==> config.mk <==
export PLATFORM = asap7
export DESIGN_NAME = load_store_unit_flat
export DESIGN_NICKNAME = d
export VERILOG_FILES = /design/src/rtl/load_store_unit_if.sv /design/src/rtl/load_store_unit.sv /design/src/flat_wrapper.sv
export SDC_FILE = /design/constraint.sdc
export NUM_CORES = 1
export LEC_CHECK = 0
export BUFFER_PORTS_ARGS = -buffer_cell BUFx2_ASAP7_75t_R
export CAP_MARGIN = 0
export CORE_AREA = 1 1 18.2 22.6
export CORNER = BC
export DETAILED_ROUTE_END_ITERATION = 8
export DIE_AREA = 0 0 19.2 23.6
export MAX_ROUTING_LAYER = M5
export PLACE_DENSITY = 0.52
export SYNTH_ARGS = -nofsm -noshare
export SYNTH_HDL_FRONTEND = slang
export SYNTH_SLANG_ARGS = --single-unit
==> constraint.sdc <==
# times in ps, capacitances in fF
create_clock -name clk -period 240 [get_ports clk]
set_clock_uncertainty 10 [all_clocks]
set_input_delay 12 -clock clk [delete_from_list [all_inputs] [get_ports clk]]
set_output_delay 12 -clock clk [all_outputs]
set_load 3 [all_outputs]
==> src/rtl/load_store_unit_if.sv <==
// Request/response and data-memory bus bundle for the load/store unit.
// The slave modport is the unit itself; the master modport is the
// surrounding pipeline plus the memory that answers the unit.
interface load_store_unit_if;
  logic        req_valid;
  logic        req_ready;
  logic        req_we;
  logic [1:0]  req_size;
  logic        req_unsigned;
  logic [31:0] req_addr;
  logic [31:0] req_wdata;
  logic        resp_valid;
  logic [31:0] resp_rdata;
  logic        resp_err;
  logic        mem_write_en;
  logic [31:0] mem_addr;
  logic [31:0] mem_write_data;
  logic [31:0] mem_read_data;

  modport master (
    output req_valid, req_we, req_size, req_unsigned, req_addr, req_wdata,
    output mem_read_data,
    input  req_ready, resp_valid, resp_rdata, resp_err,
    input  mem_write_en, mem_addr, mem_write_data
  );

  modport slave (
    input  req_valid, req_we, req_size, req_unsigned, req_addr, req_wdata,
    input  mem_read_data,
    output req_ready, resp_valid, resp_rdata, resp_err,
    output mem_write_en, mem_addr, mem_write_data
  );
endinterface

==> src/rtl/load_store_unit.sv <==
// Load/store unit: turns pipeline load/store requests into accesses to a
// single-cycle word-only data memory. Sub-word stores are performed as a
// read-modify-write; loads return sign- or zero-extended little-endian lanes.
// All bus outputs are registered, so no path runs from req_* to mem_*.
module load_store_unit #(
  parameter bit ERR_ON_MISALIGN = 1'b1
) (
  input logic           clk,
  input logic           rst_n,
  load_store_unit_if.slave bus
);

  typedef enum logic [2:0] {
    IDLE   = 3'd0,
    LOAD   = 3'd1,
    RMW_RD = 3'd2,
    WRITE  = 3'd3,
    RESP   = 3'd4
  } state_t;

  state_t      state_r;
  logic [1:0]  size_r;
  logic        unsigned_r;
  logic [1:0]  lane_r;
  logic [31:0] wdata_r;

  logic        resp_valid_r;
  logic [31:0] resp_rdata_r;
  logic        resp_err_r;
  logic        mem_write_en_r;
  logic [31:0] mem_addr_r;
  logic [31:0] mem_write_data_r;

  logic        accept_s;
  logic        misaligned_s;
  logic        err_s;
  logic [31:0] word_addr_s;
  logic [1:0]  lane_s;

  // Pick the addressed byte/half lane out of a word and extend it.
  function automatic logic [31:0] extract_lane(input logic [31:0] word,
                                               input logic [1:0]  size,
                                               input logic [1:0]  lane,
                                               input logic        is_unsigned);
    logic [7:0]  b;
    logic [15:0] h;
    logic [31:0] res;
    b = word[{lane, 3'b000} +: 8];
    h = lane[1] ? word[31:16] : word[15:0];
    case (size)
      2'b00:   res = is_unsigned ? {24'h000000, b} : {{24{b[7]}}, b};
      2'b01:   res = is_unsigned ? {16'h0000, h} : {{16{h[15]}}, h};
      2'b10:   res = word;
      default: res = 32'h0000_0000;
    endcase
    return res;
  endfunction

  // Replace the addressed byte/half lane of a word with new store data.
  function automatic logic [31:0] merge_lane(input logic [31:0] old_word,
                                             input logic [31:0] wdata,
                                             input logic [1:0]  size,
                                             input logic [1:0]  lane);
    logic [31:0] res;
    res = old_word;
    case (size)
      2'b00: res[{lane, 3'b000} +: 8] = wdata[7:0];
      2'b01: begin
        if (lane[1]) begin
          res[31:16] = wdata[15:0];
        end else begin
          res[15:0] = wdata[15:0];
        end
      end
      2'b10:   res = wdata;
      default: res = old_word;
    endcase
    return res;
  endfunction

  assign bus.req_ready      = (state_r == IDLE);
  assign bus.resp_valid     = resp_valid_r;
  assign bus.resp_rdata     = resp_rdata_r;
  assign bus.resp_err       = resp_err_r;
  assign bus.mem_write_en   = mem_write_en_r;
  assign bus.mem_addr       = mem_addr_r;
  assign bus.mem_write_data = mem_write_data_r;

  // Classify the incoming request: error check, aligned word address, lane.
  // Misaligned halves/words are aligned down when not reported as errors.
  always_comb begin
    accept_s     = bus.req_valid && (state_r == IDLE);
    misaligned_s = ((bus.req_size == 2'b01) && bus.req_addr[0]) ||
                   ((bus.req_size == 2'b10) && (bus.req_addr[1:0] != 2'b00));
    err_s        = (bus.req_size == 2'b11) || (ERR_ON_MISALIGN && misaligned_s);
    word_addr_s  = {bus.req_addr[31:2], 2'b00};
    case (bus.req_size)
      2'b00:   lane_s = bus.req_addr[1:0];
      2'b01:   lane_s = {bus.req_addr[1], 1'b0};
      default: lane_s = 2'b00;
    endcase
  end

  // Request sequencer: latches the request and drives memory and response registers.
  always_ff @(posedge clk or negedge rst_n) begin
    if (!rst_n) begin
      state_r          <= IDLE;
      size_r           <= 2'b00;
      unsigned_r       <= 1'b0;
      lane_r           <= 2'b00;
      wdata_r          <= 32'h0000_0000;
      resp_valid_r     <= 1'b0;
      resp_rdata_r     <= 32'h0000_0000;
      resp_err_r       <= 1'b0;
      mem_write_en_r   <= 1'b0;
      mem_addr_r       <= 32'h0000_0000;
      mem_write_data_r <= 32'h0000_0000;
    end else begin
      case (state_r)
        IDLE: begin
          if (accept_s) begin
            size_r     <= bus.req_size;
            unsigned_r <= bus.req_unsigned;
            lane_r     <= lane_s;
            wdata_r    <= bus.req_wdata;
            if (err_s) begin
              resp_valid_r <= 1'b1;
              resp_err_r   <= 1'b1;
              resp_rdata_r <= 32'h0000_0000;
              state_r      <= RESP;
            end else if (!bus.req_we) begin
              mem_addr_r <= word_addr_s;
              state_r    <= LOAD;
            end else if (bus.req_size == 2'b10) begin
              mem_addr_r       <= word_addr_s;
              mem_write_en_r   <= 1'b1;
              mem_write_data_r <= bus.req_wdata;
              state_r          <= WRITE;
            end else begin
              mem_addr_r <= word_addr_s;
              state_r    <= RMW_RD;
            end
          end else begin
            state_r <= IDLE;
          end
        end
        LOAD: begin
          resp_rdata_r <= extract_lane(bus.mem_read_data, size_r, lane_r, unsigned_r);
          resp_valid_r <= 1'b1;
          resp_err_r   <= 1'b0;
          mem_addr_r   <= 32'h0000_0000;
          state_r      <= RESP;
        end
        RMW_RD: begin
          mem_write_data_r <= merge_lane(bus.mem_read_data, wdata_r, size_r, lane_r);
          mem_write_en_r   <= 1'b1;
          state_r          <= WRITE;
        end
        WRITE: begin
          mem_write_en_r   <= 1'b0;
          mem_addr_r       <= 32'h0000_0000;
          mem_write_data_r <= 32'h0000_0000;
          resp_valid_r     <= 1'b1;
          resp_err_r       <= 1'b0;
          resp_rdata_r     <= 32'h0000_0000;
          state_r          <= RESP;
        end
        RESP: begin
          resp_valid_r <= 1'b0;
          resp_err_r   <= 1'b0;
          resp_rdata_r <= 32'h0000_0000;
          state_r      <= IDLE;
        end
        default: begin
          resp_valid_r     <= 1'b0;
          resp_err_r       <= 1'b0;
          resp_rdata_r     <= 32'h0000_0000;
          mem_write_en_r   <= 1'b0;
          mem_addr_r       <= 32'h0000_0000;
          mem_write_data_r <= 32'h0000_0000;
          state_r          <= IDLE;
        end
      endcase
    end
  end

endmodule

==> src/flat_wrapper.sv <==
// flat-port wrapper written by rule: the top's interface ports become plain ports
module load_store_unit_flat 
#(
  parameter bit ERR_ON_MISALIGN = 1'b1
)
  (clk, rst_n, bus_req_valid, bus_req_we, bus_req_size, bus_req_unsigned, bus_req_addr, bus_req_wdata, bus_mem_read_data, bus_req_ready, bus_resp_valid, bus_resp_rdata, bus_resp_err, bus_mem_write_en, bus_mem_addr, bus_mem_write_data);
  load_store_unit_if bus_i ();
  input logic clk;
  input logic rst_n;
  input wire logic [$bits(bus_i.req_valid)-1:0] bus_req_valid;
  input wire logic [$bits(bus_i.req_we)-1:0] bus_req_we;
  input wire logic [$bits(bus_i.req_size)-1:0] bus_req_size;
  input wire logic [$bits(bus_i.req_unsigned)-1:0] bus_req_unsigned;
  input wire logic [$bits(bus_i.req_addr)-1:0] bus_req_addr;
  input wire logic [$bits(bus_i.req_wdata)-1:0] bus_req_wdata;
  input wire logic [$bits(bus_i.mem_read_data)-1:0] bus_mem_read_data;
  output wire logic [$bits(bus_i.req_ready)-1:0] bus_req_ready;
  output wire logic [$bits(bus_i.resp_valid)-1:0] bus_resp_valid;
  output wire logic [$bits(bus_i.resp_rdata)-1:0] bus_resp_rdata;
  output wire logic [$bits(bus_i.resp_err)-1:0] bus_resp_err;
  output wire logic [$bits(bus_i.mem_write_en)-1:0] bus_mem_write_en;
  output wire logic [$bits(bus_i.mem_addr)-1:0] bus_mem_addr;
  output wire logic [$bits(bus_i.mem_write_data)-1:0] bus_mem_write_data;
  assign bus_i.req_valid = bus_req_valid;
  assign bus_i.req_we = bus_req_we;
  assign bus_i.req_size = bus_req_size;
  assign bus_i.req_unsigned = bus_req_unsigned;
  assign bus_i.req_addr = bus_req_addr;
  assign bus_i.req_wdata = bus_req_wdata;
  assign bus_i.mem_read_data = bus_mem_read_data;
  assign bus_req_ready = bus_i.req_ready;
  assign bus_resp_valid = bus_i.resp_valid;
  assign bus_resp_rdata = bus_i.resp_rdata;
  assign bus_resp_err = bus_i.resp_err;
  assign bus_mem_write_en = bus_i.mem_write_en;
  assign bus_mem_addr = bus_i.mem_addr;
  assign bus_mem_write_data = bus_i.mem_write_data;
  load_store_unit #(.ERR_ON_MISALIGN(ERR_ON_MISALIGN)) u_core (.clk(clk), .rst_n(rst_n), .bus(bus_i));
endmodule
# After elaboration in Yosys (flattened, before gate mapping)
# Cells that the tools add are included.
[classes]
bitwise_logic = 3
n_eq_ne = 14
mux = 34
reduce_logical = 16
shifts = 3
addsub = 1
[op_table]
columns = ["op", "count"]
rows = [
  ["32-bit one-hot mux with 3 select lines", 4],
  ["32-bit two-way mux", 10],
  ["32-bit one-hot mux with 2 select lines", 1],
  ["16-bit two-way mux", 3],
  ["32-bit bitwise mux", 1],
  ["8-bit by 7-bit variable shift with 32-bit output, first input constant", 1],
  ["32-bit by 6-bit indexed part select with 8-bit output", 1],
  ["8-bit by 7-bit indexed part select with 32-bit output", 1],
  ["3-bit two-way mux", 3],
  ["3-bit one-hot mux with 3 select lines", 1],
  ["1-bit two-way mux", 7],
  ["5-bit negation with 7-bit output", 1],
  ["2-bit equality test, second input constant", 3],
  ["3-bit by 2-bit equality test with 1-bit output, second input constant", 2],
  ["2-bit by 1-bit != test with 1-bit output, second input constant", 3],
  ["1-bit one-hot mux with 3 select lines", 2],
  ["3-bit AND reduction", 2],
  ["2-bit OR reduction", 3],
  ["5-bit AND reduction", 1],
  ["2-bit by 1-bit equality test with 1-bit output, second input constant", 2],
  ["2-bit zero test", 2],
  ["2-bit != test, second input constant", 2],
  ["2-bit one-hot mux with 2 select lines", 1],
  ["3-bit by 1-bit equality test with 1-bit output, second input constant", 1],
  ["other kinds (8)", 13],
]
[totals]
wordCells = 82
regBits = 139
input_bits = 103
out_inout_bits = 100

# Longest topological paths before layout
# Gate-level depths: netlist of run 1.
[logic_depth]
ltp_word = 7
ltp_mapped = 8
mapped_depth_nobuf = 5

# Worst setup path before layout of run 1
# Ideal clock, no wire load.
[synth_timing]
path_kind = "reg-to-reg"
startpoint = "register u_core.size_r[1]"
endpoint = "register u_core.mem_write_data_r[16] (netlist: u_core.bus.mem_write_data[16])"
n_path_buf = 3
setup_time_ps = 14.7
setup_slack_ps = 33.0
stages_incl_launch_ff = 9
t_arrival_ps = 182.4
t_required_ps = 215.3
synth_period_minus_slack_ps = 207.0
path_cell_list = "DFFASRHQNx1 -> BUFx3 -> INVx2 -> BUFx3 -> AO211x2 -> BUFx3 -> AND3x1 -> OA21x2 -> OA22x2"
[synth_between]
elab_chain_cells = 3
elab_cells_between_ends = 5
classes_between = "eq/ne (2); mux (2); reduce/logical (1)"
[synth_rtl]
columns = ["element", "line_no", "text"]
rows = [
  ["from (decl)", "load_store_unit.sv:22", "logic [1:0] size_r;"],
  ["from (signal assigned)", "load_store_unit.sv:122", "size_r <= bus.req_size;"],
  ["2-bit equality test (tied with other cells)", "load_store_unit.sv:66", "case (size)"],
  ["32-bit one-hot mux with 3 select lines *", "load_store_unit.sv:66", ""],
  ["32-bit one-hot mux with 3 select lines *", "load_store_unit.sv:119", "case (state_r)"],
  ["to (signal assigned)", "load_store_unit.sv:137", "mem_write_data_r <= bus.req_wdata;"],
  ["to (signal assigned)", "load_store_unit.sv:155", "mem_write_data_r <= merge_lane(bus.mem_read_data, wdata_r, size_r, lane_r);"],
  ["to (decl)", "load_store_unit.sv:32", "logic [31:0] mem_write_data_r;"],
]
# Every way passes the cells marked *; elsewhere a longest branch is shown, timed or not.
# A chain may end at the register's enable or synchronous reset.

# Final worst setup path of run 1
[layout_timing]
startpoint = "register u_core.state_r[2]"
endpoint = "register u_core.mem_write_data_r[26] (netlist: u_core.bus.mem_write_data[26])"
[layout_between]
elab_chain_cells = 4
elab_cells_between_ends = 13
classes_between = "eq/ne (7); mux (1); bitwise (1); reduce/logical (4)"
[layout_rtl]
columns = ["element", "line_no", "text"]
rows = [
  ["from (decl)", "load_store_unit.sv:21", "state_t state_r;"],
  ["from (signal assigned)", "load_store_unit.sv:107", "state_r <= IDLE;"],
  ["from (signal assigned)", "load_store_unit.sv:130", "state_r <= RESP;"],
  ["from (signal assigned)", "load_store_unit.sv:133", "state_r <= LOAD;"],
  ["3-bit zero test (tied with other cells)", "load_store_unit.sv:92, load_store_unit.sv:119", ""],
  ["1-bit logical AND / 2-bit OR reduction (equally long branches)", "n/a", ""],
  ["2-bit by 1-bit != test with 1-bit output (no line) / 1-bit inverter (equally long branches)", "n/a", ""],
  ["5-bit AND reduction (no line)", "n/a", ""],
]
# Parallel ways exist; a longest one is shown, timed or not.

==> run metrics, run 1 <==
Die ar. between 400 and 500 um2; Mapped Avg Cell Area around 0.15 um2; post-synth top area share a little under half; Core Area 366 um2; cell area after synthesis roughly 110 um2; H-tree level count 4; antenna-violating nets left 0; Psw about 2.5 mW; Worst slew margin 69.8%; asr flop ratio synth 100%; status finished clean; vias in the first global route ~9000; Least-Margin Pin Slew approximately 97 ps; max cap viols 0; sw frac about two fifths; Seq pwr share between 20% and 30%; worst skew pair latency about 63 ps; Remaining Overflow, GRT 0; final period utilization between 90% and 100%; worst-case reg-to-reg path depth 7; CTS buffer count 17; worst setup margin around 2.7 ps; final hold violations 0; root buffer cell BUFx8; Yosys top cell by area DFFASRHQNx1; Fin Hold WS roughly 0.22 ps; residual DRC count 0; Die H between 20 and 25 um; setup violators final 0; synth unique cells 37; I/O Pins 203; Clock Power Share a little under a fifth; DRT Wirelength 3700 um; DP HPWL between 2000 and 3000 um; most common cell in the netlist DFFASRHQNx1; setup total negative slack 0 ps; Pre-Repair DR Iteration Count 4; critical path endpoint u_core.bus.mem_write_data[26]; DR vias 10600; largest fanout on the critical path 28; synth cell count leaders 137 x DFFASRHQNx1, 120 x INVx1, 79 x AO21x1; TritonCTS clock tree done; Crit Reg-Reg Startpoint u_core.state_r[2]; Crit path required time around 280 ps; worst reg-to-reg setup slack ~2.7 ps; gr usage total roughly 12%; pin count of the biggest net entering global routing 41; post-place instance area ~130 um2; Finished Core Util a little under half; ANT cells 0; Cells after Synth about 740; Via density roughly 6.6; Final Max Tran Viols 0; CP Launch Point u_core.state_r[2]; Worst EP arrival about 280 ps; CTS sink cnt approximately 140; Seq/Total Area, Yosys a little under half; worst r2r dst u_core.bus.mem_write_data[26]; fin crit period roughly 240 ps; gpl congestion 0.648; VDD IR max between 9000 and 10000 uV; count of input and output buffers 200; WS Path Type reg -> reg; Max Clock Freq about 4.2 GHz; pwr dens between 30000 and 40000 nW/um2; internal power a little under 4 mW; DR WL/cell approximately 2.3 um; nets around 1500; Die W approximately 19 um; YS warnings 1; worst slack, placed around 18 ps; Starting Density between 20% and 30%; clk buf depth 2; Hold WC Path Type in -> reg; Placement Rows 79; hold_sp bus_req_unsigned; first-pass GRT wire length around 5200 um; Setup crit start kind flip-flop; synth top area cells DFFASRHQNx1 48%, AO21x1 6.4%, INVx1 4.8%, AND3x1 4.8%, AO33x2 3.9%; share of layout cells above drive strength 1 approximately 52%; initial DRC count about 360; Logic pwr share between 50% and 60%; ys flop type DFFASRHQNx1; fin area about 170 um2; RSZ-0062 raised after global routing false; Leak approximately 83 nW; flops & latches, synth ~140; clock transition at the registers of the reported paths approximately 10 ps; area overhead of the layout relative to synthesis 52.4%; hold-critical path depth 6; CP Capture Type flip-flop
area by class of cell:
type                       count  area, um2
fill                        1945        201
sequential                   137       51.9
multi-input combinational    406       45.1
timing repair buffer         602       44.9
clock buffer                  21       6.18
tie                          139       6.08
inverter                     123       5.44
tap                          158       4.61
clock inverter                11      0.991
through the flow:
| stage | power [mW] | cells |
|---|---|---|
| CTS | 6.33 | 1474 |
| global placement | 4.75 | 1193 |
| detailed placement | 4.76 | 1193 |
| global route | 6.65 | 1597 |
| floorplan | 4.13 | 875 |
| finish | 6.43 | 1597 |
flip-flops by register name (all words and copies together), names as in the netlist:
name,flops
u_core.bus.mem_addr,30
u_core.bus.mem_write_data,32
u_core.bus.mem_write_en,1
u_core.bus.resp_err,1
u_core.bus.resp_rdata,32
u_core.bus.resp_valid,1
u_core.lane_r,2
u_core.size_r,2
u_core.state_r,3
u_core.unsigned_r,1
u_core.wdata_r,32
worst min-delay path by stage:
stage / endpoint / slack, ps
after global placement: u_core.wdata_r[19] / 15
after CTS: u_core.lane_r[0] / -31
after detailed placement: u_core.bus.mem_write_data[25] / 14
after global routing: u_core.bus.resp_rdata[10] / 0.2
final: u_core.unsigned_r / 0.2
after floorplan: u_core.bus.mem_addr[10] / -15
critical path, cell delays in order, from the launching register on:
cell and delay [ps]:
DFFASRHQNx1 49, NAND2x1 8, OR5x1 35, OA21x2 27, BUFx6f 21, AOI21x1 23
AOI22x1 12, BUFx2 18
metal layers:
metal | global-route usage, % | wire, um | vias to the layer above
M7 | - | 0 | -
M6 | - | 0 | 0
M5 | 2.39 | 117 | 0
M4 | 3.06 | 372 | 107
M3 | 19.3 | 1860 | 689
M2 | 21.1 | 1340 | 5853
M1 | - | - | 3904
power groups by stage:
stage / logic (mW) / registers, mW / clock network [mW]
finish: 3.57 / 1.66 / 1.20
global route: 3.73 / 1.68 / 1.24
floorplan: 2.52 / 1.61 / 0
global placement: 3.07 / 1.68 / 0
CTS: 3.45 / 1.67 / 1.21
detailed placement: 3.08 / 1.68 / 0
placed cells by master, fill, tap and decap left out, types with 4 or more instances in the layout:
cell and instances:
INVx4 5, NOR2x1 19, BUFx16f 16, OA22x2 15, OA211x2 13, INVx1 120, AO221x1 17, BUFx6f 9
OAI22x1 8, AND2x2 9, NAND2x1 14, BUFx2 568, AO32x1 4, AND3x1 58, AO33x2 29, OR3x1 25
OA21x2 18, OR4x1 8, AOI21x1 14, AND4x1 4, DFFASRHQNx1 137, AOI22x1 10, BUFx3 25, AO22x1 31
AO222x2 15, INVx5 4, TIEHIx1 137, AO21x1 79, OAI21x1 4
what timing repair did:
item | in CTS | in global routing
endpoints found under the hold margin | 254 | 108
cloned | 0 | 0
hold buffers | 248 | 121
pin swaps | 0 | 2
setup endpoints to repair | 1 | 11
setup buffers | 1 | 2
resized for setup | 3 | 1
cell families after synthesis:
| kind of cell | share of synthesized area (%) |
|---|---|
| AOI/OAI and AO/OA | 29.7 |
| buffers and inverters | 10.4 |
| and+or+nand+nor | 11.9 |
| other | 0.0807 |
| DFF | 47.9 |
Power figures use the tool's default switching activity.
==> run 2: changes to the inputs <==
--- a/config.mk
+++ b/config.mk
@@ -7,12 +7,13 @@
 export LEC_CHECK = 0
 export BUFFER_PORTS_ARGS = -buffer_cell BUFx2_ASAP7_75t_R
 export CAP_MARGIN = 0
-export CORE_AREA = 1 1 18.2 22.6
+export CORE_AREA = 1 1 14.3 17.8
 export CORNER = BC
 export DETAILED_ROUTE_END_ITERATION = 8
-export DIE_AREA = 0 0 19.2 23.6
+export DIE_AREA = 0 0 15.3 18.8
 export MAX_ROUTING_LAYER = M5
-export PLACE_DENSITY = 0.52
+export PLACE_DENSITY = 0.76
+export RECOVER_POWER = 25
 export SYNTH_ARGS = -nofsm -noshare
 export SYNTH_HDL_FRONTEND = slang
 export SYNTH_SLANG_ARGS = --single-unit
==> run 2 against run 1 <==
  * The flow now finishes with violations (negative setup slack)
  * Sequential share of layout area hardly changed
  * Core utilization is 31 points higher
  * Final cell count is 0.69% higher
  * Count of clock-buffer cells in the layout is 1 lower
  * Maximum frequency is 3.9% lower
  * Sequential power hardly changed
  * Non-clock buffer count is 49 higher
  * Critical endpoint is now bus_req_ready
  * Largest power group unchanged
==> run metrics, run 2 (same netlist as run 1, synthesis figures left out) <==
status finished, violations left; failing checks negative setup slack; residual DRC count 0 (unchanged); ANT cells 0 (unchanged); H-tree level count 4 (unchanged); vias in the first global route 9332 (+2.3%); gr usage total 17.7% (+5.4 points); Die H 18.8 um (-20%); nets 1578 (+3.2%); clock transition at the registers of the reported paths 13 ps (+2 ps); WS Path Type reg -> out; Final Max Tran Viols 0 (unchanged); CP Capture Type primary output; DRT Wirelength 3860 um (+4.4%); Least-Margin Pin Slew 248 ps (+152 ps); Pre-Repair DR Iteration Count 4 (unchanged); gpl congestion 0.677 (+4.5%); area overhead of the layout relative to synthesis 52.6% (about the same); DR vias 11600 (+9.7%); fin crit period 247 ps (+9.51 ps); count of input and output buffers 200 (unchanged); clk buf depth 2 (unchanged); antenna-violating nets left 0 (unchanged); pwr dens 37900 nW/um2 (-2.6%); Finished Core Util 75.9% (+31 points); initial DRC count 472 (+32%); post-place instance area 130 um2 (-0.94%); DP HPWL 2190 um (-14%); wl on M2 986 um (-27%); Crit path required time 218 ps (-66 ps); M4 wire len 631 um (+70%); pin count of the biggest net entering global routing 69 (+68%); Starting Density 49.8% (+20 points); most common cell after layout, fill and taps aside BUFx2; I/O Pins 203 (unchanged); setup violators final 13 (+13); worst skew pair latency 64 ps (about the same); Max Clock Freq 4.05 GHz (-3.9%); root buffer cell BUFx4; Core Area 218 um2 (-41%); worst setup margin -6.83 ps (-9.51 ps); final period utilization 103% (+4.0 points); Remaining Overflow, GRT 0 (unchanged); RSZ-0062 raised after global routing true; Die ar. 288 um2 (-37%); DR WL/cell 2.40 um (+3.7%); max cap viols 0 (unchanged); largest fanout on the critical path 35 (+25%); fin area 165 um2 (about the same); CTS sink cnt 137 (unchanged); VDD IR max 9770 uV (-2.2%); first-pass GRT wire length 4850 um (-7.1%); Placement Rows 61 (-23%); Hold WC Path Type in -> reg; Worst EP arrival 225 ps (-56 ps); CTS buffer count 17 (unchanged); final hold violations 0 (unchanged); Setup crit start kind flip-flop; Worst slew margin 22.3% (-47 points); Leak 81.9 nW (-0.79%); M3 WL 2020 um (+8.5%); Die W 15.3 um (-20%); highest-count cells in the layout ignoring fill and taps 621 x BUFx2, 137 x DFFASRHQNx1, 137 x TIEHIx1; TritonCTS clock tree done; share of layout cells above drive strength 1 53.4% (+1.5 points); Via density 7.20 (+9.0%)
run 2: cell types whose count changed in the layout (fill, tap and decap cells not counted), sizes merged:
| cell | change |
|---|---|
| BUF | +48 |
| INV | -1 |
run 2: worst paths after layout:
path	slack (ps)	start	endpoint	cells after the start
worst max-delay path	-7	u_core.state_r[2]	bus_req_ready	4
worst min-delay path	0.9	bus_mem_read_data[26]	u_core.bus.resp_rdata[26]	5
worst max register to register	-6	u_core.state_r[2]	u_core.bus.mem_addr[14]	6
worst min register to register	37	u_core.bus.resp_rdata[30]	u_core.bus.resp_rdata[30]	2
max in group asynchronous	72	rst_n	u_core.bus.resp_rdata[8]	7
min in group asynchronous	5	rst_n	u_core.bus.mem_write_en	6
run 2: power breakdown:
group	leakage, nW	total [mW]	internal, mW	switching, mW
Clock	4.48	0.875	0.500	0.375
Combinational	62.4	3.72	1.79	1.93
Sequential	15.1	1.68	1.42	0.258
Total	81.9	6.27	3.71	2.57
run 2: per-layer routing:
layer  share of wire [%]  vias up  global-route usage, %
M7                     0        -                      -
M6                     0        0                      -
M5                   5.7        0                   3.92
M4                    16      230                   4.68
M3                    52     1415                   28.9
M2                    26     5935                   28.8
M1                     -     4000                      -
run 2: final cells by class:
class | count | area (um2)
fillers | 894 | 52.5
inverters | 123 | 5.44
clock inverters | 10 | 0.816
clock buffers | 20 | 4.07
flip-flops and latches | 137 | 51.9
multi-input cells | 406 | 45.1
tie cells | 139 | 6.08
repair buffers | 651 | 48.4
well taps | 122 | 3.56
run 2: metrics by stage:
| stage | setup slack, ps | hold WS (ps) | power, mW | setup TNS (ps) | std cells |
|---|---|---|---|---|---|
| 4_1_cts | 1.80 | -36.5 | 5.94 | 0 | 1425 |
| 3_5_place_dp | 23.2 | 6.95 | 4.71 | 0 | 1155 |
| 6_report | -6.83 | 0.858 | 6.27 | -46.8 | 1608 |
| 3_3_place_gp | 24.4 | 6.96 | 4.69 | 0 | 1155 |
| 2_1_floorplan | 33.0 | -14.9 | 4.13 | 0 | 875 |
| 5_1_grt | -8.40 | -0.00687 | 6.42 | -45.9 | 1608 |
run 2: repair_timing:
item / 4_1_cts / 5_1_grt
resized for setup: 5 / 2
hold buffers: 240 / 180
endpoints found under the setup margin: 1 / 9
setup buffers: 0 / 3
endpoints found under the hold margin: 274 / 121
run 2: critical path, stage by stage (launching register included):
cell         delay [ps]
DFFASRHQNx1          46
BUFx3                21
AND3x2               29
BUFx10               23
BUFx4f               23
==> run 3: changes to the inputs <==
==> constraint.sdc (replaced) <==
# times in ps, capacitances in fF
create_clock -name clk -period 240 [get_ports clk]
set_clock_uncertainty 10 [all_clocks]
set_input_delay 24 -clock clk [delete_from_list [all_inputs] [get_ports clk]]
set_output_delay 24 -clock clk [all_outputs]
set_load 3 [all_outputs]
==> run 3 against run 2 <==
  * The flow now finishes without violations
  * Largest cell class unchanged
  * Final cell count is 7.4% lower
  * Non-clock buffer count is 122 lower
  * Final area is 4.9% lower
  * Routed wire length is 12% lower
  * Total power is 1.9% lower
  * Critical path depth is 5 higher
  * First-iteration DRC count is 20% lower
  * Core utilization is 3.7 points lower
  * Global-route usage is 0.28 points higher
  * Worst setup slack better by 8.3 ps
==> run metrics, run 3 (same netlist as run 1, synthesis figures left out) <==
ANT cells 0 (unchanged); internal power 3.68 mW (-0.65%); Multi-input gate area 45.3 um2 (+0.45%); sw frac 40.2% (-0.72 points); setup violators final 0 (-13); Logic pwr share 57.9% (-1.4 points); DR vias 10600 (-8.1%); I/O Pins 203 (unchanged); final hold violations 0 (unchanged); Least-Margin Pin Slew 153 ps (-95.0 ps); Clock Power Share 15.1% (+1.1 points); largest fanout on the critical path 10 (-71%); vias in the first global route 9376 (+0.47%); setup total negative slack 0 ps (+46.8 ps); Seq pwr share 27.0% (+0.2 points); residual DRC count 0 (unchanged); highest-count cells in the layout ignoring fill and taps 500 x BUFx2, 137 x DFFASRHQNx1, 137 x TIEHIx1; Core Area 218 um2 (unchanged); RSZ-0062 raised after global routing true; status finished clean; DP HPWL 2210 um (+0.78%); Starting Density 49.8% (unchanged); gpl congestion 0.642 (-5.1%); pwr dens 39100 nW/um2 (+3.2%); worst slack, placed 19.9 ps (-3.22 ps); fill cell count 950 (+6.3%); first-pass GRT wire length 4900 um (+1.0%); worst skew pair latency 64 ps (about the same); max cap viols 0 (unchanged); Psw 2.47 mW (-3.6%); clock transition at the registers of the reported paths 11 ps (-2 ps); fin crit period 239 ps (-8.26 ps); Placement Rows 61 (unchanged); Crit path required time 288 ps (+70 ps); initial DRC count 377 (-20%); Remaining Overflow, GRT 0 (unchanged); worst setup margin 1.43 ps (+8.26 ps); Setup crit start kind flip-flop; Total Power 6.16 mW (-1.9%); area overhead of the layout relative to synthesis 45.1%; Die W 15.3 um (unchanged); Fin Hold WS 0.920 ps (+0.0625 ps); Pre-Repair DR Iteration Count 4 (unchanged); DRT Wirelength 3380 um (-12%); Worst slew margin 52.0% (+30 points); CP Capture Type flip-flop; Max Clock Freq 4.19 GHz (+3.5%); root buffer cell BUFx4; most common cell after layout, fill and taps aside BUFx2; Final Max Tran Viols 0 (unchanged); Finished Core Util 72.2% (-3.7 points); TritonCTS clock tree done; pin count of the biggest net entering global routing 43 (-38%); CTS buffer count 17 (unchanged); Leak 77.6 nW (-5.3%); hold-critical path depth 5 (unchanged); Die ar. 288 um2 (unchanged); antenna-violating nets left 0 (unchanged); WS Path Type reg -> reg; share of layout cells above drive strength 1 49.4% (-4.1 points); DR WL/cell 2.27 um (-5.5%); final period utilization 99.4% (-3.4 points); CTS sink cnt 137 (unchanged); Die H 18.8 um (unchanged); Via density 7.15 (-0.74%); gr usage total 18.0% (+0.28 points); clk buf depth 2 (unchanged); nets 1457 (-7.7%); VDD IR max 12000 uV (+23%); FF+latch area 51.9 um2 (unchanged); H-tree level count 4 (unchanged); count of input and output buffers 200 (unchanged); Hold WC Path Type in -> reg; Worst EP arrival 286 ps (+61 ps); worst-case reg-to-reg path depth 9 (+3)
==> run 3: worst max-delay path, cell delays in order, from the launching register on <==
cell and delay (ps):
DFFASRHQNx1 43, BUFx3 18, NAND2x1 6, OR5x1 45, OA21x2 32, BUFx6f 21, AOI21x1 11, BUFx2 17
AOI22x1 10, BUFx2 16
==> run 3: through the flow <==
| step | instance area [um2] | std cells |
|---|---|---|
| 6_report | 157 | 1489 |
| 2_1_floorplan | 114 | 875 |
| 3_5_place_dp | 130 | 1156 |
| 4_1_cts | 153 | 1431 |
| 5_1_grt | 157 | 1489 |
| 3_3_place_gp | 130 | 1156 |
==> run 3: repair_timing <==
item                       CTS  global route
setup endpoints to repair    1             8
cloned                       0             1
hold buffers               241            54
hold endpoints to repair   170            53
pin swaps                    0             0
resized for setup            6             4
setup buffers                2             3
==> run 3: cell type report <==
type / count / share of cell area [%]
repair buffers: 529 / 25.2
tie cells: 139 / 3.86
clock buffers: 25 / 3.01
multi-input cells: 407 / 28.8
inverters: 123 / 3.46
flip-flops and latches: 137 / 33.0
clock inverters: 7 / 0.417
well taps: 122 / 2.26
==> run 3: worst paths after layout <==
kind	startpoint	end	slack (ps)
min in group asynchronous	rst_n	u_core.bus.mem_addr[7]	13
min reg2reg	u_core.bus.resp_rdata[30]	u_core.bus.resp_rdata[30]	37
min	bus_req_wdata[23]	u_core.wdata_r[23]	0.9
max reg2reg	u_core.state_r[2]	u_core.bus.mem_write_data[6]	1
max in group asynchronous	rst_n	u_core.state_r[1]	149
max	u_core.state_r[2]	u_core.bus.mem_write_data[6]	1
==> run 3: per-layer routing <==
layer / global-route usage, % / vias up / routed length [um]
M1: - / 3762 / -
M6: - / 0 / 0
M7: - / - / 0
M5: 4.88 / 0 / 173
M2: 29.2 / 5589 / 963
M4: 4.41 / 159 / 513
M3: 29.0 / 1134 / 1730
==> run 3: power by group through the flow <==
stage | registers [mW] | clock network, mW | logic [mW]
after detailed placement | 1.68 | 0 | 3.04
final | 1.66 | 0.932 | 3.56
after global placement | 1.67 | 0 | 3.02
after CTS | 1.65 | 0.930 | 3.43
after global routing | 1.68 | 0.959 | 3.68
after floorplan | 1.61 | 0 | 2.52
